$ cat config.mk
export PLATFORM = ihp-sg13g2
export DESIGN_NAME = fridge_cooling_scheduler
export DESIGN_NICKNAME = d
export VERILOG_FILES = /design/src/rtl/fridge_pkg.sv /design/src/rtl/door_alarm_timer.sv /design/src/rtl/fridge_cooling_scheduler.sv
export SDC_FILE = /design/constraint.sdc
export NUM_CORES = 1
export LEC_CHECK = 0
export BUFFER_PORTS_ARGS = -buffer_cell sg13g2_buf_2
export CAP_MARGIN = 10
export CORE_UTILIZATION = 40
export DETAILED_ROUTE_END_ITERATION = 16
export SLEW_MARGIN = 15
export SYNTH_ARGS = -nofsm -noshare
export SYNTH_HDL_FRONTEND = slang
export SYNTH_SLANG_ARGS = --single-unit
export TNS_END_PERCENT = 30
$ cat constraint.sdc
create_clock -name clk -period 2.15 [get_ports clk]
set_clock_uncertainty 0.05 [all_clocks]
set_input_delay 0.1075 -clock clk [delete_from_list [all_inputs] [get_ports clk]]
set_output_delay 0.1075 -clock clk [all_outputs]
set_load 0.01 [all_outputs]
$ cat src/rtl/fridge_pkg.sv
// ---------------------------------------------------------------------------
// fridge_pkg
// Shared definitions for the fridge/freezer cooling scheduler.
//   - FSM state encodings (plain localparams so older tools and waveform
//     viewers see stable numeric codes)
//   - valve zone encodings
//   - temperature code width
//   - demand/satisfaction helpers evaluated one bit wider than the
//     temperature codes, so setpoint + hysteresis never wraps
// ---------------------------------------------------------------------------
package fridge_pkg;

    localparam int TEMP_W  = 5;
    localparam int STATE_W = 3;

    localparam logic [STATE_W-1:0] ST_OFF    = 3'd0;
    localparam logic [STATE_W-1:0] ST_REST   = 3'd1;
    localparam logic [STATE_W-1:0] ST_IDLE   = 3'd2;
    localparam logic [STATE_W-1:0] ST_RUN_FG = 3'd3;
    localparam logic [STATE_W-1:0] ST_RUN_FR = 3'd4;

    localparam logic ZONE_FG = 1'b0;
    localparam logic ZONE_FR = 1'b1;

    // Per-cycle cooling request summary for both compartments.
    typedef struct packed {
        logic dem_fg;
        logic dem_fr;
        logic sat_fg;
        logic sat_fr;
    } demand_t;

    // A compartment wants cooling once it is warmer than its setpoint by more
    // than the hysteresis band. The extra MSB keeps setpoint 31 + 2 = 33
    // instead of wrapping to 1, so a maximum setpoint simply never demands.
    function automatic logic is_demand(input logic [TEMP_W-1:0] sense,
                                       input logic [TEMP_W-1:0] set,
                                       input int                hyst);
        logic [TEMP_W:0] limit;
        limit = {1'b0, set} + (TEMP_W + 1)'(hyst);
        return ({1'b0, sense} > limit);
    endfunction

    // A compartment is satisfied once it is at or below its setpoint.
    function automatic logic is_satisfied(input logic [TEMP_W-1:0] sense,
                                          input logic [TEMP_W-1:0] set);
        return (sense <= set);
    endfunction

endpackage

$ cat src/rtl/door_alarm_timer.sv
// ---------------------------------------------------------------------------
// door_alarm_timer
// Counts consecutive cycles a compartment door is open and raises a
// registered alarm once the count reaches DOOR_LIM.
//
// Ports:
//   clk    in   system clock
//   rst    in   synchronous, active-high reset
//   en     in   timer enable (appliance powered and not in OFF)
//   door   in   1 = door open
//   alarm  out  registered alarm, high while the door has been open for at
//               least DOOR_LIM consecutive enabled cycles
// ---------------------------------------------------------------------------
module door_alarm_timer #(
    parameter int DOOR_LIM = 8,
    parameter int CNT_W    = 8
) (
    input  logic clk,
    input  logic rst,
    input  logic en,
    input  logic door,
    output logic alarm
);

    localparam logic [CNT_W-1:0] LIM = CNT_W'(DOOR_LIM);
    localparam logic [CNT_W-1:0] ONE = CNT_W'(1);

    logic [CNT_W-1:0] cnt_q;
    logic [CNT_W-1:0] cnt_d;
    logic             alarm_q;
    logic             alarm_d;

    // The open-time counter restarts from zero whenever the door is closed or
    // the timer is disabled, and saturates at the limit so a door left open
    // indefinitely keeps the alarm up without the counter rolling over.
    // The alarm is derived from the next count so it appears on the same edge
    // that the count reaches the limit.
    always_comb begin
        cnt_d   = '0;
        alarm_d = 1'b0;
        if (en && door) begin
            cnt_d   = (cnt_q >= LIM) ? LIM : (cnt_q + ONE);
            alarm_d = (cnt_d >= LIM);
        end
    end

    // Counter and alarm flops, cleared by the synchronous reset.
    always_ff @(posedge clk) begin
        if (rst) begin
            cnt_q   <= '0;
            alarm_q <= 1'b0;
        end else begin
            cnt_q   <= cnt_d;
            alarm_q <= alarm_d;
        end
    end

    assign alarm = alarm_q;

endmodule

$ cat src/rtl/fridge_cooling_scheduler.sv
// ---------------------------------------------------------------------------
// fridge_cooling_scheduler
// Shares one compressor between the fridge and freezer compartments. It
// compares each sensed temperature with its setpoint, picks which compartment
// the compressor cools, enforces minimum on/off times and a maximum run time
// with round-robin fairness, and raises per-door open alarms.
//
// Ports:
//   clk         in   system clock
//   rst         in   synchronous, active-high reset (priority over i)
//   i           in   appliance power, 1 = on
//   fgt         in   fridge setpoint code (higher = warmer)
//   frt         in   freezer setpoint code
//   fg_sense    in   sensed fridge temperature code
//   fr_sense    in   sensed freezer temperature code
//   door_fg     in   fridge door open
//   door_fr     in   freezer door open
//   comp_on     out  compressor enable (registered)
//   zone_sel    out  valve select, 0 = fridge, 1 = freezer; holds outside RUN
//   state       out  current FSM state code
//   door_alarm  out  bit0 = fridge alarm, bit1 = freezer alarm
// ---------------------------------------------------------------------------
module fridge_cooling_scheduler
    import fridge_pkg::*;
#(
    parameter int HYST     = 2,
    parameter int MIN_ON   = 4,
    parameter int MIN_OFF  = 3,
    parameter int MAX_RUN  = 16,
    parameter int DOOR_LIM = 8,
    parameter int CNT_W    = 8
) (
    input  logic               clk,
    input  logic               rst,
    input  logic               i,
    input  logic [TEMP_W-1:0]  fgt,
    input  logic [TEMP_W-1:0]  frt,
    input  logic [TEMP_W-1:0]  fg_sense,
    input  logic [TEMP_W-1:0]  fr_sense,
    input  logic               door_fg,
    input  logic               door_fr,
    output logic               comp_on,
    output logic               zone_sel,
    output logic [STATE_W-1:0] state,
    output logic [1:0]         door_alarm
);

    localparam logic [CNT_W-1:0] MIN_ON_C  = CNT_W'(MIN_ON);
    localparam logic [CNT_W-1:0] MIN_OFF_C = CNT_W'(MIN_OFF);
    localparam logic [CNT_W-1:0] MAX_RUN_C = CNT_W'(MAX_RUN);
    localparam logic [CNT_W-1:0] ONE       = CNT_W'(1);

    logic [STATE_W-1:0] state_q;
    logic [STATE_W-1:0] state_d;
    logic               comp_on_q;
    logic               comp_on_d;
    logic               zone_sel_q;
    logic               zone_sel_d;
    logic               last_served_q;
    logic               last_served_d;
    logic [CNT_W-1:0]   rest_cnt_q;
    logic [CNT_W-1:0]   rest_cnt_d;
    logic [CNT_W-1:0]   run_cnt_q;
    logic [CNT_W-1:0]   run_cnt_d;

    demand_t            dem;
    logic               run_zone;
    logic               sat_self;
    logic               dem_other;
    logic               door_en;
    logic               alarm_fg;
    logic               alarm_fr;

    // Demand and satisfaction come straight from the live inputs every cycle,
    // so sensor or setpoint changes mid-run act immediately.
    always_comb begin
        dem.dem_fg = is_demand(fg_sense, fgt, HYST);
        dem.dem_fr = is_demand(fr_sense, frt, HYST);
        dem.sat_fg = is_satisfied(fg_sense, fgt);
        dem.sat_fr = is_satisfied(fr_sense, frt);
    end

    // While running, look at the compartment being served and at the one
    // waiting; the RUN_FG and RUN_FR states share the same exit rules.
    always_comb begin
        run_zone  = (state_q == ST_RUN_FR) ? ZONE_FR : ZONE_FG;
        sat_self  = (run_zone == ZONE_FR) ? dem.sat_fr : dem.sat_fg;
        dem_other = (run_zone == ZONE_FR) ? dem.dem_fg : dem.dem_fr;
    end

    // Main scheduler FSM.
    // Losing power wins over everything, including minimum on-time, and clears
    // the counters. Coming back from OFF always goes through REST, so the
    // compressor is never restarted straight after a power glitch.
    // A run ends when the served compartment is satisfied after the minimum
    // on-time, or when it has hit the maximum run length while the other
    // compartment is waiting; either way the compressor rests afterwards and
    // the served compartment is remembered for the round-robin tie-break.
    always_comb begin
        state_d       = state_q;
        comp_on_d     = comp_on_q;
        zone_sel_d    = zone_sel_q;
        last_served_d = last_served_q;
        rest_cnt_d    = rest_cnt_q;
        run_cnt_d     = run_cnt_q;

        if (!i) begin
            state_d    = ST_OFF;
            comp_on_d  = 1'b0;
            rest_cnt_d = '0;
            run_cnt_d  = '0;
        end else begin
            case (state_q)
                ST_OFF: begin
                    state_d    = ST_REST;
                    comp_on_d  = 1'b0;
                    rest_cnt_d = ONE;
                    run_cnt_d  = '0;
                end

                ST_REST: begin
                    comp_on_d = 1'b0;
                    if (rest_cnt_q >= MIN_OFF_C) begin
                        state_d    = ST_IDLE;
                        rest_cnt_d = '0;
                    end else begin
                        rest_cnt_d = rest_cnt_q + ONE;
                    end
                end

                ST_IDLE: begin
                    comp_on_d = 1'b0;
                    if (dem.dem_fg || dem.dem_fr) begin
                        comp_on_d = 1'b1;
                        run_cnt_d = ONE;
                        if (dem.dem_fg && dem.dem_fr) begin
                            // Tie: serve whichever compartment went last.
                            zone_sel_d = (last_served_q == ZONE_FG) ? ZONE_FR : ZONE_FG;
                        end else begin
                            zone_sel_d = dem.dem_fr ? ZONE_FR : ZONE_FG;
                        end
                        state_d = (zone_sel_d == ZONE_FR) ? ST_RUN_FR : ST_RUN_FG;
                    end
                end

                ST_RUN_FG,
                ST_RUN_FR: begin
                    if (((run_cnt_q >= MIN_ON_C) && sat_self) ||
                        ((run_cnt_q == MAX_RUN_C) && dem_other)) begin
                        state_d       = ST_REST;
                        comp_on_d     = 1'b0;
                        rest_cnt_d    = ONE;
                        run_cnt_d     = '0;
                        last_served_d = run_zone;
                    end else begin
                        comp_on_d = 1'b1;
                        run_cnt_d = (run_cnt_q >= MAX_RUN_C) ? MAX_RUN_C : (run_cnt_q + ONE);
                    end
                end

                default: begin
                    // Unused codes recover through OFF and then REST.
                    state_d    = ST_OFF;
                    comp_on_d  = 1'b0;
                    rest_cnt_d = '0;
                    run_cnt_d  = '0;
                end
            endcase
        end
    end

    // FSM state, outputs and counters. last_served starts as freezer so the
    // first contested run after reset goes to the fridge.
    always_ff @(posedge clk) begin
        if (rst) begin
            state_q       <= ST_OFF;
            comp_on_q     <= 1'b0;
            zone_sel_q    <= ZONE_FG;
            last_served_q <= ZONE_FR;
            rest_cnt_q    <= '0;
            run_cnt_q     <= '0;
        end else begin
            state_q       <= state_d;
            comp_on_q     <= comp_on_d;
            zone_sel_q    <= zone_sel_d;
            last_served_q <= last_served_d;
            rest_cnt_q    <= rest_cnt_d;
            run_cnt_q     <= run_cnt_d;
        end
    end

    // Door timers only run while powered and out of OFF, which keeps the
    // alarms low in OFF and on the first cycle back from it.
    assign door_en = i && (state_q != ST_OFF);

    door_alarm_timer #(
        .DOOR_LIM (DOOR_LIM),
        .CNT_W    (CNT_W)
    ) u_door_fg (
        .clk   (clk),
        .rst   (rst),
        .en    (door_en),
        .door  (door_fg),
        .alarm (alarm_fg)
    );

    door_alarm_timer #(
        .DOOR_LIM (DOOR_LIM),
        .CNT_W    (CNT_W)
    ) u_door_fr (
        .clk   (clk),
        .rst   (rst),
        .en    (door_en),
        .door  (door_fr),
        .alarm (alarm_fr)
    );

    assign comp_on    = comp_on_q;
    assign zone_sel   = zone_sel_q;
    assign state      = state_q;
    assign door_alarm = {alarm_fr, alarm_fg};

endmodule

$ cat ihp-sg13g2_excerpts/config.mk
# Excerpt of ihp-sg13g2/config.mk
# A value set with ?= is a default, which the design's own settings replace.
export DONT_USE_CELLS += \
sg13g2_lgcp_1 \
sg13g2_sighold \
sg13g2_slgcp_1 \
sg13g2_dfrbp_2
export CORE_MARGIN ?= 17.5
export PLACE_DENSITY ?= 0.65
export MIN_ROUTING_LAYER    ?= Metal2
export MAX_ROUTING_LAYER    ?= Metal5
$ cat ihp-sg13g2_excerpts/tech.lef
# Excerpt of ihp-sg13g2/lef/sg13g2_tech.lef
LAYER Metal1
  TYPE ROUTING ;
  DIRECTION HORIZONTAL ;
  PITCH 0.42 ;
  WIDTH 0.16 ;
END Metal1
LAYER Metal2
  TYPE ROUTING ;
  DIRECTION VERTICAL ;
  PITCH 0.48 ;
  WIDTH 0.20 ;
END Metal2
LAYER Metal3
  TYPE ROUTING ;
  DIRECTION HORIZONTAL ;
  PITCH 0.42 ;
  WIDTH 0.20 ;
END Metal3
LAYER Metal4
  TYPE ROUTING ;
  DIRECTION VERTICAL ;
  PITCH 0.48 ;
  WIDTH 0.20 ;
END Metal4
LAYER Metal5
  TYPE ROUTING ;
  DIRECTION HORIZONTAL ;
  PITCH 0.42 ;
  WIDTH 0.20 ;
END Metal5
# Excerpt of ihp-sg13g2/lef/sg13g2_stdcell.lef
SITE CoreSite
  CLASS CORE ;
  SIZE 0.48 BY 3.78 ;
END CoreSite
$ cat ihp-sg13g2_excerpts/setRC.tcl
# Excerpt of ihp-sg13g2/setRC.tcl
# kohm/um and pF/um, for estimates until the routed wires are extracted.
set_layer_rc -layer Metal2 -resistance 2.53519E-03 -capacitance 1.69121E-04
set_layer_rc -layer Metal3 -resistance 1.54329E-03 -capacitance 1.82832E-04
set_layer_rc -layer Metal4 -resistance 6.31424E-04 -capacitance 1.66454E-04
set_layer_rc -layer Metal5 -resistance 6.84051E-04 -capacitance 8.57431E-05
set_wire_rc -signal -resistance 2.07259E-03 -capacitance 1.73072E-04
set_wire_rc -clock -resistance 2.48603E-03 -capacitance 1.44812E-04
$ cat ihp-sg13g2_excerpts/cells.lib
/* Parts of the Liberty data used for synthesis and timing (excerpt, values as in the source).
   Cells: for some kinds of gate, the type with the most instances after synthesis of the first run.
   It also covers part of the worst setup path after synthesis of the first run. Delay tables are
   given for some arcs of that path. Of an arc's conditions, only those that set its delay on the
   path are kept. Further tables are examples, with their first few index points only. Everything
   else is left out. */
/* ihp-sg13g2/lib/sg13g2_stdcell_typ_1p20V_25C.lib */
library (sg13g2_stdcell_typ_1p20V_25C) {
  delay_model : table_lookup;
  capacitive_load_unit (1,pf);
  leakage_power_unit : "1pW";
  time_unit : "1ns";
  voltage_unit : "1V";
  input_threshold_pct_fall : 50;
  input_threshold_pct_rise : 50;
  nom_temperature : 25;
  nom_voltage : 1.2;
  output_threshold_pct_fall : 50;
  output_threshold_pct_rise : 50;
  slew_lower_threshold_pct_fall : 20;
  slew_lower_threshold_pct_rise : 20;
  slew_upper_threshold_pct_fall : 80;
  slew_upper_threshold_pct_rise : 80;
  operating_conditions (sg13g2_stdcell_typ_1p20V_25C) {
    process : 1;
    temperature : 25;
    voltage : 1.2;
  }
  lu_table_template (TIMING_DELAY_7x7ds1) {
    variable_1 : input_net_transition;
    variable_2 : total_output_net_capacitance;
  }
  power_lut_template (passive_POWER_7x1ds1) {
    variable_1 : input_transition_time;
  }
  cell (sg13g2_a21oi_1) {
    area : 9.072;
    cell_leakage_power : 114.477;
    pin (Y) {
      direction : "output";
      function : "!((A1*A2)+B1)";
      max_capacitance : 0.3;
    }
    pin (A1) {
      direction : "input";
      capacitance : 0.00301392;
    }
    pin (A2) {
      direction : "input";
      capacitance : 0.00304949;
    }
    pin (B1) {
      direction : "input";
      capacitance : 0.00287829;
    }
  }
  cell (sg13g2_a22oi_1) {
    area : 10.8486;
    pin (Y) {
      direction : "output";
      function : "!((A1*A2)+(B1*B2))";
      max_capacitance : 0.3;
      timing () {
        related_pin : "B1";
        timing_sense : negative_unate;
        timing_type : combinational;
        when : "(A1 * !A2)";
        cell_rise (TIMING_DELAY_7x7ds1) {
          index_1 ("0.0186, 0.0966, 0.174, 0.3294, 0.6408, 1.263, 2.5074");
          index_2 ("0.001, 0.0234, 0.039, 0.0648, 0.108, 0.18, 0.3");
          values ( \
            "0.0570122, 0.189285, 0.279486, 0.428416, 0.677611, 1.09264, 1.78424", \
            "0.0875936, 0.225227, 0.315707, 0.46484, 0.714441, 1.12967, 1.82213", \
            "0.108453, 0.259634, 0.350844, 0.499918, 0.749359, 1.16515, 1.85599", \
            "0.1374, 0.321113, 0.41991, 0.572738, 0.822456, 1.23777, 1.92887", \
            "0.176961, 0.416226, 0.535882, 0.70812, 0.969771, 1.38781, 2.07851", \
            "0.227735, 0.547114, 0.701041, 0.916426, 1.22169, 1.67299, 2.37297", \
            "0.292571, 0.718108, 0.926576, 1.20906, 1.60081, 2.14383, 2.92616" \
          );
        }
      }
    }
    pin (A1) {
      direction : "input";
      capacitance : 0.00310361;
    }
    pin (A2) {
      direction : "input";
      capacitance : 0.00309569;
    }
    pin (B1) {
      direction : "input";
      capacitance : 0.00303787;
    }
    pin (B2) {
      direction : "input";
      capacitance : 0.00301539;
    }
  }
  cell (sg13g2_dfrbpq_1) {
    area : 48.9888;
    cell_leakage_power : 510.516;
    pin (Q) {
      direction : "output";
      function : "IQ";
      max_capacitance : 0.3;
    }
    pin (CLK) {
      direction : "input";
      capacitance : 0.00276968;
      internal_power () {
        rise_power (passive_POWER_7x1ds1) {
          index_1 ("0.0186, 0.0966, 0.174");
          values ( \
            "0.0110468, 0.0106605, 0.0106869" \
          );
        }
      }
    }
    pin (D) {
      direction : "input";
      capacitance : 0.00141962;
    }
    pin (RESET_B) {
      direction : "input";
      capacitance : 0.00508666;
    }
    ff (IQ,IQN) {
      clear : "RESET_B'";
      clocked_on : "CLK";
      next_state : "D";
    }
  }
  cell (sg13g2_nand2_1) {
    area : 7.2576;
    cell_leakage_power : 81.2456;
    pin (Y) {
      direction : "output";
      function : "!(A*B)";
      max_capacitance : 0.3;
    }
    pin (A) {
      direction : "input";
      capacitance : 0.00288593;
    }
    pin (B) {
      direction : "input";
      capacitance : 0.00297812;
    }
  }
  cell (sg13g2_nand3_1) {
    area : 9.072;
    pin (Y) {
      direction : "output";
      function : "!(A*B*C)";
      max_capacitance : 0.3;
      timing () {
        related_pin : "A";
        timing_sense : negative_unate;
        timing_type : combinational;
        cell_fall (TIMING_DELAY_7x7ds1) {
          index_1 ("0.0186, 0.0966, 0.174, 0.3294, 0.6408, 1.263, 2.5074");
          index_2 ("0.001, 0.0234, 0.039, 0.0648, 0.108, 0.18, 0.3");
          values ( \
            "0.0439296, 0.180243, 0.273306, 0.426913, 0.684112, 1.11264, 1.82685", \
            "0.0694206, 0.217081, 0.310674, 0.464647, 0.722055, 1.15111, 1.86538", \
            "0.0856332, 0.252329, 0.347774, 0.502035, 0.759518, 1.18809, 1.90242", \
            "0.108146, 0.311207, 0.416124, 0.575859, 0.834069, 1.2623, 1.97746", \
            "0.140848, 0.401689, 0.527262, 0.708536, 0.98259, 1.41476, 2.12781", \
            "0.187646, 0.531913, 0.692326, 0.915855, 1.23504, 1.70455, 2.43509", \
            "0.254861, 0.712685, 0.926169, 1.21319, 1.61689, 2.17871, 2.99382" \
          );
        }
      }
    }
    pin (A) {
      direction : "input";
      capacitance : 0.00287977;
    }
    pin (B) {
      direction : "input";
      capacitance : 0.00300949;
    }
    pin (C) {
      direction : "input";
      capacitance : 0.00297917;
    }
  }
  cell (sg13g2_nor2_1) {
    area : 7.2576;
    cell_leakage_power : 82.9235;
    pin (Y) {
      direction : "output";
      function : "!(A+B)";
      max_capacitance : 0.3;
    }
    pin (A) {
      direction : "input";
      capacitance : 0.00304068;
    }
    pin (B) {
      direction : "input";
      capacitance : 0.00291906;
    }
  }
  cell (sg13g2_o21ai_1) {
    area : 9.072;
    cell_leakage_power : 126.64;
    pin (Y) {
      direction : "output";
      function : "!((A1+A2)*B1)";
      max_capacitance : 0.3;
    }
    pin (A1) {
      direction : "input";
      capacitance : 0.00337155;
    }
    pin (A2) {
      direction : "input";
      capacitance : 0.0033406;
    }
    pin (B1) {
      direction : "input";
      capacitance : 0.00320963;
    }
  }
  cell (sg13g2_or3_1) {
    area : 12.7008;
    pin (X) {
      direction : "output";
      function : "(A+B+C)";
      max_capacitance : 0.3;
      timing () {
        related_pin : "A";
        timing_sense : positive_unate;
        timing_type : combinational;
        cell_fall (TIMING_DELAY_7x7ds1) {
          index_1 ("0.0186, 0.0966, 0.174, 0.3294, 0.6408, 1.263, 2.5074");
          index_2 ("0.001, 0.0234, 0.039, 0.0648, 0.108, 0.18, 0.3");
          values ( \
            "0.132965, 0.207909, 0.245782, 0.305111, 0.401713, 0.561634, 0.828192", \
            "0.159973, 0.235072, 0.273302, 0.332383, 0.429097, 0.589222, 0.855583", \
            "0.178827, 0.255109, 0.293378, 0.352727, 0.449475, 0.60967, 0.876495", \
            "0.206622, 0.286128, 0.324857, 0.384753, 0.481679, 0.642128, 0.908467", \
            "0.24427, 0.330144, 0.37013, 0.430836, 0.528326, 0.689079, 0.955634", \
            "0.289258, 0.387902, 0.430569, 0.492616, 0.591322, 0.751431, 1.01868", \
            "0.342983, 0.462711, 0.511699, 0.57969, 0.682165, 0.843963, 1.11106" \
          );
        }
      }
    }
    pin (A) {
      direction : "input";
      capacitance : 0.00259423;
    }
    pin (B) {
      direction : "input";
      capacitance : 0.00252763;
    }
    pin (C) {
      direction : "input";
      capacitance : 0.00240308;
    }
  }
}
## After elaboration in Yosys (flattened, before gate mapping)

Index checks and enable logic that the tools add are counted.

- Bits in registers: 40
- Latch bits: 0
- RAM bits: 0
- Bits in read-only memories: 0
- Bits of input ports: 25
- Output and inout bits: 7
- Word-level logic and storage cells: 85
- Memories kept: 0

- $add $sub $neg: 6
- $mul: 0
- Div/mod/pow operators: 0
- Magnitude comparators: 11
- Equal/unequal tests: 8
- Shift-type cells: 0
- Multiplexer cells: 26
- Bitwise gates (word level): 5
- Reductions and logical operators: 19

Operator list:

| operator | count |
|---|---|
| $mux W8 | 7 |
| $add A8 B1 Y8 const B | 4 |
| $ge A8 B4 Y1 const B | 4 |
| $pmux W8 S4 | 1 |
| $pmux W8 S3 | 1 |
| $add A5 B2 Y6 const B | 2 |
| $gt A5 B6 Y1 | 2 |
| $mux W3 | 4 |
| $pmux W3 S4 | 1 |
| $mux W1 | 11 |
| $le A5 B5 Y1 | 2 |
| $reduce_and A3 Y1 | 3 |
| $eq A8 B5 Y1 const B | 1 |
| $ge A8 B2 Y1 const B | 1 |
| $ge A8 B3 Y1 const B | 1 |
| $ge A8 B5 Y1 const B | 1 |
| $reduce_or A2 Y1 | 4 |
| $eq A3 B2 Y1 const B | 2 |
| $logic_and A1 B1 Y1 | 6 |
| $ne A2 B2 Y1 const B | 3 |
| $not A1 Y1 | 5 |
| $reduce_and A2 Y1 | 2 |
| $eq A3 B1 Y1 const B | 1 |
| $eq A3 B3 Y1 const B | 1 |
| 4 further kinds | 5 |

## Longest topological paths before layout

Gate-level depths: netlist of the first run.

- Depth in word-level cells: 10
- Depth in mapped cells: 9
- Depth with buffers taken out: 8

## Hierarchy

Synthesis of the first run repeated with hierarchy kept, for this count alone.

- Cells, all modules: 211
- Area total of the unflattened synthesis: 2810.4 sq um

Modules (own cells, without submodules):

| module | instances | cells an instance | area each (sq um) | seq. area each (sq um) |
|---|---|---|---|---|
| fridge_cooling_scheduler | 1 | 181 | 2204.3 | 636.9 |
| door_alarm_timer | 2 | 15 | 303.0 | 196.0 |

## Worst setup path after synthesis of the first run

OpenSTA, ideal clock, no wires.

- Path kind: reg2reg
- Start: register state_q[1], in the netlist state[1]
- End: register run_cnt_q[1]
- Setup time: 0.122 ns
- Data arrival time: 1.204 ns
- Data required time: 1.978 ns
- Setup slack: 0.775 ns
- Stages on the path, launching flop included: 10
- Path buffers: 1
- Period minus slack after synthesis: 1.375 ns
- Cells stage by stage: dfrbpq_1 nor2_1 and2_1 buf_2 nand3_1 or3_1 a22oi_1 nor2b_2 nand4_1 nand3_1

- Longest elaborated chain between the ends: 7
- Elaborated cells on any way between the ends: 16
- Those cells by class: eq/ne: 5; mux: 5; bitwise: 1; reduce/logical: 5

RTL lines:

| element | line | RTL |
|---|---|---|
| from (decl) | fridge_cooling_scheduler.sv:53 | `logic [STATE_W-1:0] state_q;` |
| from (signal assigned) | fridge_cooling_scheduler.sv:183 | `state_q <= state_d;` |
| $eq A3 B3 Y1 | fridge_cooling_scheduler.sv:86, fridge_cooling_scheduler.sv:113 |  |
| $mux W1 | fridge_cooling_scheduler.sv:86 | `run_zone = (state_q == ST_RUN_FR) ? ZONE_FR : ZONE_FG;` |
| $mux W1, on equally long branches | fridge_cooling_scheduler.sv:87, fridge_cooling_scheduler.sv:88 |  |
| $logic_and A1 B1 Y1, on equally long branches | fridge_cooling_scheduler.sv:148, fridge_cooling_scheduler.sv:149 |  |
| $logic_or A1 B1 Y1 | fridge_cooling_scheduler.sv:148 | `if (((run_cnt_q >= MIN_ON_C) && sat_self) \|\|` |
| $mux W8 | fridge_cooling_scheduler.sv:148 |  |
| $pmux W8 S3 | fridge_cooling_scheduler.sv:113 | `case (state_q)` |
| to (signal assigned) | fridge_cooling_scheduler.sv:188 | `run_cnt_q <= run_cnt_d;` |
| to (decl) | fridge_cooling_scheduler.sv:63 | `logic [CNT_W-1:0] run_cnt_q;` |

Several ways; a longest one is shown, not always the timed one.
A chain may end at the register's enable or synchronous reset.

## Worst setup path in the final report of the first run

- Start: register state_q[0], in the netlist state[0]
- End: register run_cnt_q[1]

The elaborated chain is that of the path after synthesis.

## Cells and area after synthesis of the first run, for the excerpt's cell types

Cells by type:

| library cell | count | area (sq um) |
|---|---|---|
| nor2_1 | 25 | 181.4 |
| dfrbpq_1 | 21 | 1028.8 |
| nand2_1 | 18 | 130.6 |
| a21oi_1 | 17 | 154.2 |
| o21ai_1 | 17 | 154.2 |
| nand3_1 | 13 | 117.9 |
| a22oi_1 | 5 | 54.2 |
| or3_1 | 1 | 12.7 |
| other types (22) | 94 | 967.1 |
| all cells | 211 | 2801.2 |

## Cell delays on the worst setup path before layout of the first run

OpenSTA, ideal clock, no wires.

- Path kind: reg2reg
- Clock arrival at the launching flip-flop: 0.0000 ns

Arcs:

| library cell | timing arc | edge in and out | input transition (ns) | load (pF) | cell delay (ns) |
|---|---|---|---|---|---|
| dfrbpq_1 | CLK to Q | rise to fall | 0.0000 | 0.0315 | 0.2181 |
| nor2_1 | A to Y | fall to rise | 0.1028 | 0.0056 | 0.0952 |
| and2_1 | B to X | rise to rise | 0.0781 | 0.0027 | 0.0996 |
| buf_2 | A to X | rise to rise | 0.0265 | 0.0262 | 0.0984 |
| nand3_1 | A to Y | rise to fall | 0.0641 | 0.0026 | 0.0689 |
| or3_1 | A to X | fall to fall | 0.0544 | 0.0029 | 0.1517 |
| a22oi_1 | B1 to Y | fall to rise | 0.0341 | 0.0092 | 0.1117 |
| nor2b_2 | B_N to Y | rise to rise | 0.1172 | 0.0221 | 0.1858 |
| nand4_1 | B to Y | rise to fall | 0.1167 | 0.0029 | 0.1174 |
| nand3_1 | C to Y | fall to rise | 0.0806 | 0.0014 | 0.0569 |

- Data arrival time: 1.2038 ns
- Data required time: 1.9784 ns
- Setup slack: 0.7745 ns

==> flow_summary.toml, run 1 <==
[run_status]
outcome = "finished clean"

[yosys]
yosysUniqueCellTypes = 30
synth-main-ff-cell = "dfrbpq_1"
seq_area_frac_synth_pct = 36.73
synth-seq-cells = 21
syn_area_sq_mm = 0.002801
synth_top_cell_area_share_pct = 36.73
yosysWarnings = 1
yosysTopAreaCell = "dfrbpq_1"
yosysMostFrequentCell = "nor2_1"
yosys-top-cells-area = "dfrbpq_1 (37%), nor2_1 (6.5%), a21oi_1 (5.5%), o21ai_1 (5.5%), nand2_1 (4.7%)"
synth_common_cells = "nor2_1 (25), dfrbpq_1 (21), nand2_1 (18)"
syn_area_per_cell_sq_um = 13.28
syn_inst = 211

[setup_path]
cp-start-kind = "flip-flop"
worstPathRequired_ns = 2.17
worstPathMaxFanout = 8
crit_path_end_kind = "flip-flop"
critical_path_class = "flip-flop to flip-flop"
arrival_ns = 1.58

[sta]
period_needed_ns = 1.563
slew_headroom_pct = 90.12
maxSlewViolCount = 0
tightest_slew_ns = 0.2478
drv_fanout = 0
post-route-period-util_pct = 72.69
hold_slack_ns = 0.01640
setup-violations-final = 0
rsz0062_at_grt = "no"
tns_ns = 0
max_freq_ghz = 0.6399
hold_viol = 0

[route]
wl_per_cell_um = 18.84
drtIter0Drc = 46
routed_via_density = 5.679
drtAntennaViolNets = 0
drtPass1Iterations = 4
totalWireLength_um = 5050
via_count = 1522
drc = 0

[power_and_ir_drop]
power.leakage_nw = 216.8
finalPower_mw = 0.7844
vdd_drop_max_mv = 1.661
p_per_area_mw_per_mm2 = 239.4

[global_routing]
grtUsageTotal_pct = 5.104
grt_pass1_vias = 1554
grt_max_degree = 9
grt_pass1_wl_um = 8481
overflow = 0
grt_antenna_before_repair = 0

[final_layout]
synthToLayoutAreaGrowth_pct = 16.97
final_net_count = 292
drive_gt1_share_pct = 14.18
fin_area_sq_mm = 0.003277
n_antenna_cell = 0

[floorplanning]
n_tap_cell = 0
fp.dieW_um = 118.7
core-area_sq_mm = 0.006592
dieArea_sq_mm = 0.01409
ios = 32
start_util_pct = 42.50
die_h_um = 118.7
rows = 21

[clocking]
clock_latency_ns = 0.18
htree_levels = 2
cts_buffer_depth = 2
clkSinkCount = 21
cts_setup_buffers = 0
cts_tree = "built"
cts_resized = 0
clkTransAtPathRegs_ns = 0.04
postCtsHoldBufs = 0
cts_buffers = 5
cts_root_buf = "buf_4"

[place]
dp_hpwl_um = 4139
dpl-instance-area_sq_mm = 0.003188
routabilityCongestion = 0.4726
portBuffers = 31

[job]
drv_cap = 0

[worst_hold_path]
hold_path.class = "input port to flip-flop"
final cells by class:
| type | count | area, sq um |
|---|---|---|
| Clock inverter | 3 | 16.33 |
| Sequential cell | 21 | 1029 |
| Clock buffer | 5 | 72.58 |
| Multi-Input combinational cell | 167 | 1609 |
| Tie cell | 21 | 152.4 |
| Timing Repair Buffer | 35 | 310.3 |
| Inverter | 16 | 87.09 |
| Fill cell | 409 | 3315 |
worst max-delay path, stage by stage (launching register included):
cell	delay [ns]
dfrbpq_1	0.24
nor2_1	0.11
and2_1	0.21
nand3_1	0.10
or3_1	0.16
a22oi_1	0.14
nor2b_2	0.24
nand4_1	0.14
nand3_1	0.06
placed cells by master, fill, tap and decap left out, types with 6 or more instances in the layout:
cell,instances
and2_1,8
o21ai_1,17
a221oi_1,6
nand2b_1,8
nand2_1,18
nor2b_1,12
a21oi_1,17
buf_2,31
nand3_1,13
tiehi,21
inv_1,19
nor2_1,25
dfrbpq_1,21
registers in the layout, indices dropped and copies added (netlist names):
| register | count |
|---|---|
| zone_sel | 1 |
| last_served_q | 1 |
| u_door_fr.cnt_q | 4 |
| state | 3 |
| rest_cnt_q | 2 |
| u_door_fg.cnt_q | 4 |
| run_cnt_q | 5 |
| comp_on | 1 |
where the power goes:
part | total [mW] | internal [mW] | switching (mW)
Sequential | 0.531 | 0.528 | 0.00272
Clock | 0.172 | 0.0897 | 0.0818
Combinational | 0.0821 | 0.0353 | 0.0467
Total | 0.784 | 0.653 | 0.131
through the flow:
step | worst slack [ns] | cells | utilization (%)
floorplan | 0.7745 | 231 | -
global placement | 0.5213 | 260 | 48.36
detailed placement | 0.5052 | 260 | 48.36
CTS | 0.6015 | 268 | 49.71
global route | 0.4068 | 268 | 49.71
finish | 0.5872 | 268 | 49.71
path summary, 6_finish.rpt:
path                      startpoint                 end  slack (ns)  depth (start not counted)
setup / recovery            state[0]        run_cnt_q[1]        0.59                          8
hold / removal                   rst            zone_sel        0.02                          2
setup reg to reg            state[0]        run_cnt_q[1]        0.59                          8
hold reg to reg   u_door_fr.cnt_q[0]  u_door_fr.cnt_q[0]        0.24                          1
cells by family after synthesis:
kind of cell              count (synthesis)  share of synthesized area [%]
DFF                                      21                          36.73
other                                     1                         0.2591
xor gates and xnor gates                  6                          3.109
buffers and inverters                    22                          5.570
muxes                                     2                          1.295
and+or+nand+nor                         110                          35.17
AOI/OAI and AO/OA                        49                          17.87
per-layer routing:
metal   wire length, um  part of all wire (%)  GRT usage (%)
Metal2             2689                    53          11.93
Metal3             2272                    45          8.827
Metal5                0                     0              0
Metal4               87                   1.7              0
Power figures use the tool's default switching activity.
==> run 2: changes to the inputs <==
Settings changed: PLACE_DENSITY from default to 0.65.
Clock period 2.15 ns to 1.35 ns, I/O delays scaled along.
==> run 2 against run 1 <==
Sequential share of layout area shrank 2.9 points; die area is the same; combinational power grew 88%; flip-flop and latch count is the same.
==> flow_summary.toml, run 2 (synthesized netlist as in run 1, its figures left out) <==
[run_status]
outcome = "finished clean"

[sta]
drv_fanout = 0
post-route-period-util_pct = 99.03
max_freq_ghz = 0.7480
hold_viol = 0
tightest_slew_ns = 0.3323
period_needed_ns = 1.337
setup-violations-final = 0
slew_headroom_pct = 86.75
maxSlewViolCount = 0
tns_ns = 0
rsz0062_at_grt = "yes"

[worst_hold_path]
hold_depth = 3
hold_path.class = "input port to flip-flop"

[final_layout]
reg.largest.list = "run_cnt_q (5), u_door_fg.cnt_q (4), u_door_fr.cnt_q (4)"
n_antenna_cell = 0
largest-register = "run_cnt_q"
layout_common_cells = "buf_2 (34), buf_1 (29), nor2_1 (23)"
largest_reg_flops = 5
synthToLayoutAreaGrowth_pct = 29.40
fin_area_sq_mm = 0.003625
layout_commonest_cell = "buf_2"
final-instance-count-excl-fill = 302
final_net_count = 326
post-route-util_pct = 55.00
drive_gt1_share_pct = 18.21

[clocking]
cts_buffers = 5
clkSinkCount = 21
cts_buffer_depth = 2
cts_tree = "built"
clkTransAtPathRegs_ns = 0.05
cts_root_buf = "buf_4"
htree_levels = 2
clock_latency_ns = 0.19

[route]
routed_via_density = 5.315
drtPass1Iterations = 4
wl_per_cell_um = 18.28
drc = 0
totalWireLength_um = 5521
via_count = 1605
drtAntennaViolNets = 0
drtIter0Drc = 76

[power_and_ir_drop]
finalPower_mw = 1.286
p_per_area_mw_per_mm2 = 354.6
power.leakage_nw = 193.2
vdd_drop_max_mv = 10.78

[place]
dpl-instance-area_sq_mm = 0.003382
portBuffers = 31
dp.cells = 285
dp_hpwl_um = 4445
routabilityCongestion = 0.4587

[global_routing]
grt_max_degree = 9
grt_pass1_vias = 1658
grt_pass1_wl_um = 8985
grt_antenna_before_repair = 0
grtUsageTotal_pct = 5.526
overflow = 0

[setup_path]
slowest_stage = "nor2b_2"
worst-r2r-cell-count = 10
worstPathMaxFanout = 7
cp_cell_sequence = "nor2_2 -> and2_2 -> buf_1 -> mux2_1 -> nor2_2 -> a22oi_1 -> nor2b_2 -> buf_1 -> o21ai_1 -> o21ai_1"
crit_buf_inv = 2
crit_cells = 10
critical_path.top_delay_family = "simple AND/OR/NAND/NOR gates"
cp-start-kind = "flip-flop"
critical_path_class = "flip-flop to flip-flop"
cpPeakStageDelay_ns = 0.23
worstPathRequired_ns = 1.37
arrival_ns = 1.35
crit_path_end_kind = "flip-flop"

[floorplanning]
fp.dieW_um = 118.7
rows = 21
start_util_pct = 42.50
core-area_sq_mm = 0.006592
n_tap_cell = 0
dieArea_sq_mm = 0.01409
ios = 32
die_h_um = 118.7

[job]
drv_cap = 0
run 2: cell count changes in the layout (fill, tap and decap cells not counted), moves of 2 or more:
cell           previous run  this run
and2_1                    8         6
buf_2                    31        34
dfrbpq_2                  0         3
nor2_2                    0         2
dfrbpq_1                 21        18
buf_4                     5         7
dlygate4sd3_1             0         3
buf_1                     4        29
nor2_1                   25        23
and2_2                    0         2
run 2: path summary, 6_finish.rpt:
check	start	to	slack, ns
max	state[0]	run_cnt_q[3]	0.01
min	i	zone_sel	0.04
max reg2reg	state[0]	run_cnt_q[3]	0.01
min reg2reg	u_door_fr.cnt_q[0]	u_door_fr.cnt_q[0]	0.24
run 2: stage by stage:
stage	setup WS (ns)	hold slack, ns
final	0.01303	0.04183
after CTS	-0.01131	0.04261
after global routing	-0.07967	0.05491
after detailed placement	-0.1506	0.1659
after global placement	-0.1085	0.1630
after floorplan	0.007153	0.07022
run 2: power by group:
part	switching (mW)	internal [mW]	total, mW
Clock	0.144	0.143	0.288
Sequential	0.00269	0.841	0.844
Combinational	0.0824	0.0716	0.154
Total	0.229	1.06	1.29
run 2: what timing repair did:
item / CTS / global route
hold buffers: 3 / 0
endpoints found under the setup margin: 7 / 12
hold endpoints to repair: 3 / 0
pin swaps: 4 / 10
setup buffers: 2 / 4
gates resized for setup: 8 / 5
gates cloned: 0 / 0
run 2: layer usage:
| metal | vias up | routed length [um] | track usage [%] |
|---|---|---|---|
| Metal5 | - | 0 | 0 |
| Metal4 | 0 | 40 | 0 |
| Metal3 | 12 | 2416 | 9.056 |
| Metal2 | 681 | 3064 | 13.58 |
| Metal1 | 912 | - | - |
run 2: area by class of cell:
cell class / instances / area, sq um
Fill cell: 423 / 2967
Multi-Input combinational cell: 167 / 1640
Sequential cell: 21 / 1034
Timing Repair Buffer: 69 / 620.5
Tie cell: 21 / 152.4
Inverter: 16 / 88.91
Clock buffer: 5 / 72.58
Clock inverter: 3 / 16.33
run 2: worst register-to-register path: cells and delay by family (launching register included):
family / cells / stage delay (ns)
buf+inv: 2 / 0.19
compound gates: 3 / 0.23
mux: 1 / 0.11
simple gates: 4 / 0.44
flops: 1 / 0.19
==> run 3: changes to the inputs <==
Settings changed: BUFFER_PORTS_ARGS -buffer_cell sg13g2_buf_2 to default, CTS_BUF_LIST from default to sg13g2_buf_4 sg13g2_buf_8, CTS_CLUSTER_SIZE from default to 7, DONT_BUFFER_PORTS from default to 1, PLACE_DENSITY 0.65 to default.
==> run 3 against run 2 <==
Critical endpoint is now run_cnt_q[2]; via count shrank 0.25%; count of clock-buffer cells in the layout unchanged; highest routed layer is now Metal5; sequential share of layout area grew 2.6 points; non-clock buffer count shrank 29; utilization fell by 4.7 points; largest power group unchanged; global-route usage is 0.058 points higher; register-to-register slack better by 0.02 ns.
==> flow_summary.toml, run 3 (synthesized netlist as in run 1, its figures left out) <==
[route]
drtAntennaViolNets = 0
totalWireLength_um = 5458
routed_via_density = 5.864
drt-metal2-wl_um = 2997
wl_metal4_um = 93
drtPass1Iterations = 4
via_count = 1601
drtIter0Drc = 80
wl_per_cell_um = 19.99
drc = 0
wl_metal3_um = 2349

[final_layout]
drive_gt1_share_pct = 6.227
reg.largest.list = "run_cnt_q (5), u_door_fg.cnt_q (4), u_door_fr.cnt_q (4)"
final-instance-count-excl-fill = 273
synthToLayoutAreaGrowth_pct = 18.26
final_net_count = 297
layout_commonest_cell = "buf_1"
largest_reg_flops = 5
layout_common_cells = "buf_1 (30), nor2_1 (24), tiehi (21)"
largest-register = "run_cnt_q"
n_antenna_cell = 0

[power_and_ir_drop]
finalPower_mw = 1.253
clock_power_share_pct = 23.2
vdd_drop_max_mv = 3.028
p_switching_mw = 0.2155
p_comb_share_pct = 9.6
p_seq_share_pct = 67.3
p_sw_share_pct = 17.19
p_int_mw = 1.038
power.leakage_nw = 211.9
p_per_area_mw_per_mm2 = 378.3

[place]
dp.cells = 254
dp_slack_ns = -0.07939
portBuffers = 0
routabilityCongestion = 0.4812
dp_hpwl_um = 4449

[floorplanning]
n_tap_cell = 0
die_h_um = 118.7
rows = 21
fp.dieW_um = 118.7
core-area_sq_mm = 0.006592
start_util_pct = 42.50
dieArea_sq_mm = 0.01409
ios = 32

[setup_path]
r2r_start = "state[0]"
path_common_cell = "o21ai_1"
worst-r2r-cell-count = 9
rr_endpoint = "run_cnt_q[2]"
worstPathMaxFanout = 6
r2r_slack_ns = 0.03
cp-start-kind = "flip-flop"
crit_path_start = "state[0]"
arrival_ns = 1.33
cp_cell_sequence = "nor2_2 -> and2_2 -> nand3_1 -> or3_1 -> a22oi_1 -> nor2b_2 -> buf_2 -> o21ai_1 -> o21ai_1"
cpPeakStageDelay_ns = 0.21
worstPathRequired_ns = 1.36
cp-endpoint = "run_cnt_q[2]"
critical_path_class = "flip-flop to flip-flop"
slowest_stage = "nor2b_2"
crit_path_end_kind = "flip-flop"

[global_routing]
grt_max_degree = 10
grt_pass1_wl_um = 9108
grt_pass1_vias = 1582
overflow = 0
grtUsageTotal_pct = 5.585
grt_antenna_before_repair = 0

[sta]
rsz0062_at_grt = "yes"
maxSlewViolCount = 0
fin_ws_ns = 0.02967
hold_slack_ns = 0.03504
period_needed_ns = 1.320
tightest_slew_ns = 0.3464
slew_headroom_pct = 86.18
drv_fanout = 0
max_freq_ghz = 0.7574
setup-violations-final = 0
post-route-period-util_pct = 97.80
tns_ns = 0
hold_viol = 0

[clocking]
cts_buffer_depth = 2
cts_tree = "built"
cts_root_buf = "buf_4"
clock_latency_ns = 0.19
cts_buffers = 5
clkTransAtPathRegs_ns = 0.05
clkSinkCount = 21
htree_levels = 2

[job]
drv_cap = 0

[run_status]
outcome = "finished clean"

[worst_hold_path]
hold_path.class = "input port to flip-flop"
-- run 3: critical path, delay by kind of cell, from the launching register on --
family	cells	cell delay, ns
compound gates	3	0.21
buf+inv	1	0.12
flops	1	0.20
simple gates	5	0.62
-- run 3: worst min-delay path by stage --
stage,startpoint,to,slack [ns],cells after the start
2_1_floorplan,rst,zone_sel,0.07,1
3_3_place_gp,rst,zone_sel,0.08,1
3_5_place_dp,rst,zone_sel,0.08,1
4_1_cts,i,zone_sel,0.03,3
5_1_grt,rst,run_cnt_q[0],0.07,3
6_report,i,zone_sel,0.04,3
-- run 3: repair_timing --
action,CTS,global route
gates resized for setup,3,1
gates cloned,0,0
hold buffers,4,0
setup buffers,4,3
pin swaps,3,8
endpoints found under the hold margin,10,0
endpoints found under the setup margin,11,12
-- run 3: metrics by stage --
stage,util (%),cell area (sq um)
floorplan,-,2950
global route,50.26,3313
finish,50.26,3313
detailed placement,46.96,3095
CTS,49.88,3288
global placement,46.96,3095
-- run 3: layout make-up --
class / count / area [sq um]
Fill cell: 412 / 3279
Multi-Input combinational cell: 167 / 1615
Sequential cell: 21 / 1032
Timing Repair Buffer: 40 / 337.5
Tie cell: 21 / 152.4
Inverter: 16 / 87.09
Clock buffer: 5 / 72.58
Clock inverter: 3 / 16.33
-- run 3: power by group through the flow --
stage	logic [mW]	registers [mW]	clock network (mW)
6_report	0.120	0.843	0.290
5_1_grt	0.135	0.842	0.329
4_1_cts	0.116	0.843	0.300
3_5_place_dp	0.107	0.855	0
3_3_place_gp	0.107	0.854	0
2_1_floorplan	0.0829	0.855	0
-- run 3: per-layer routing --
layer	vias up	share of wire [%]	global-route usage, %
Metal2	715	55	14.02
Metal5	-	0.31	0
Metal3	30	43	8.929
Metal4	3	1.7	0
Metal1	853	-	-
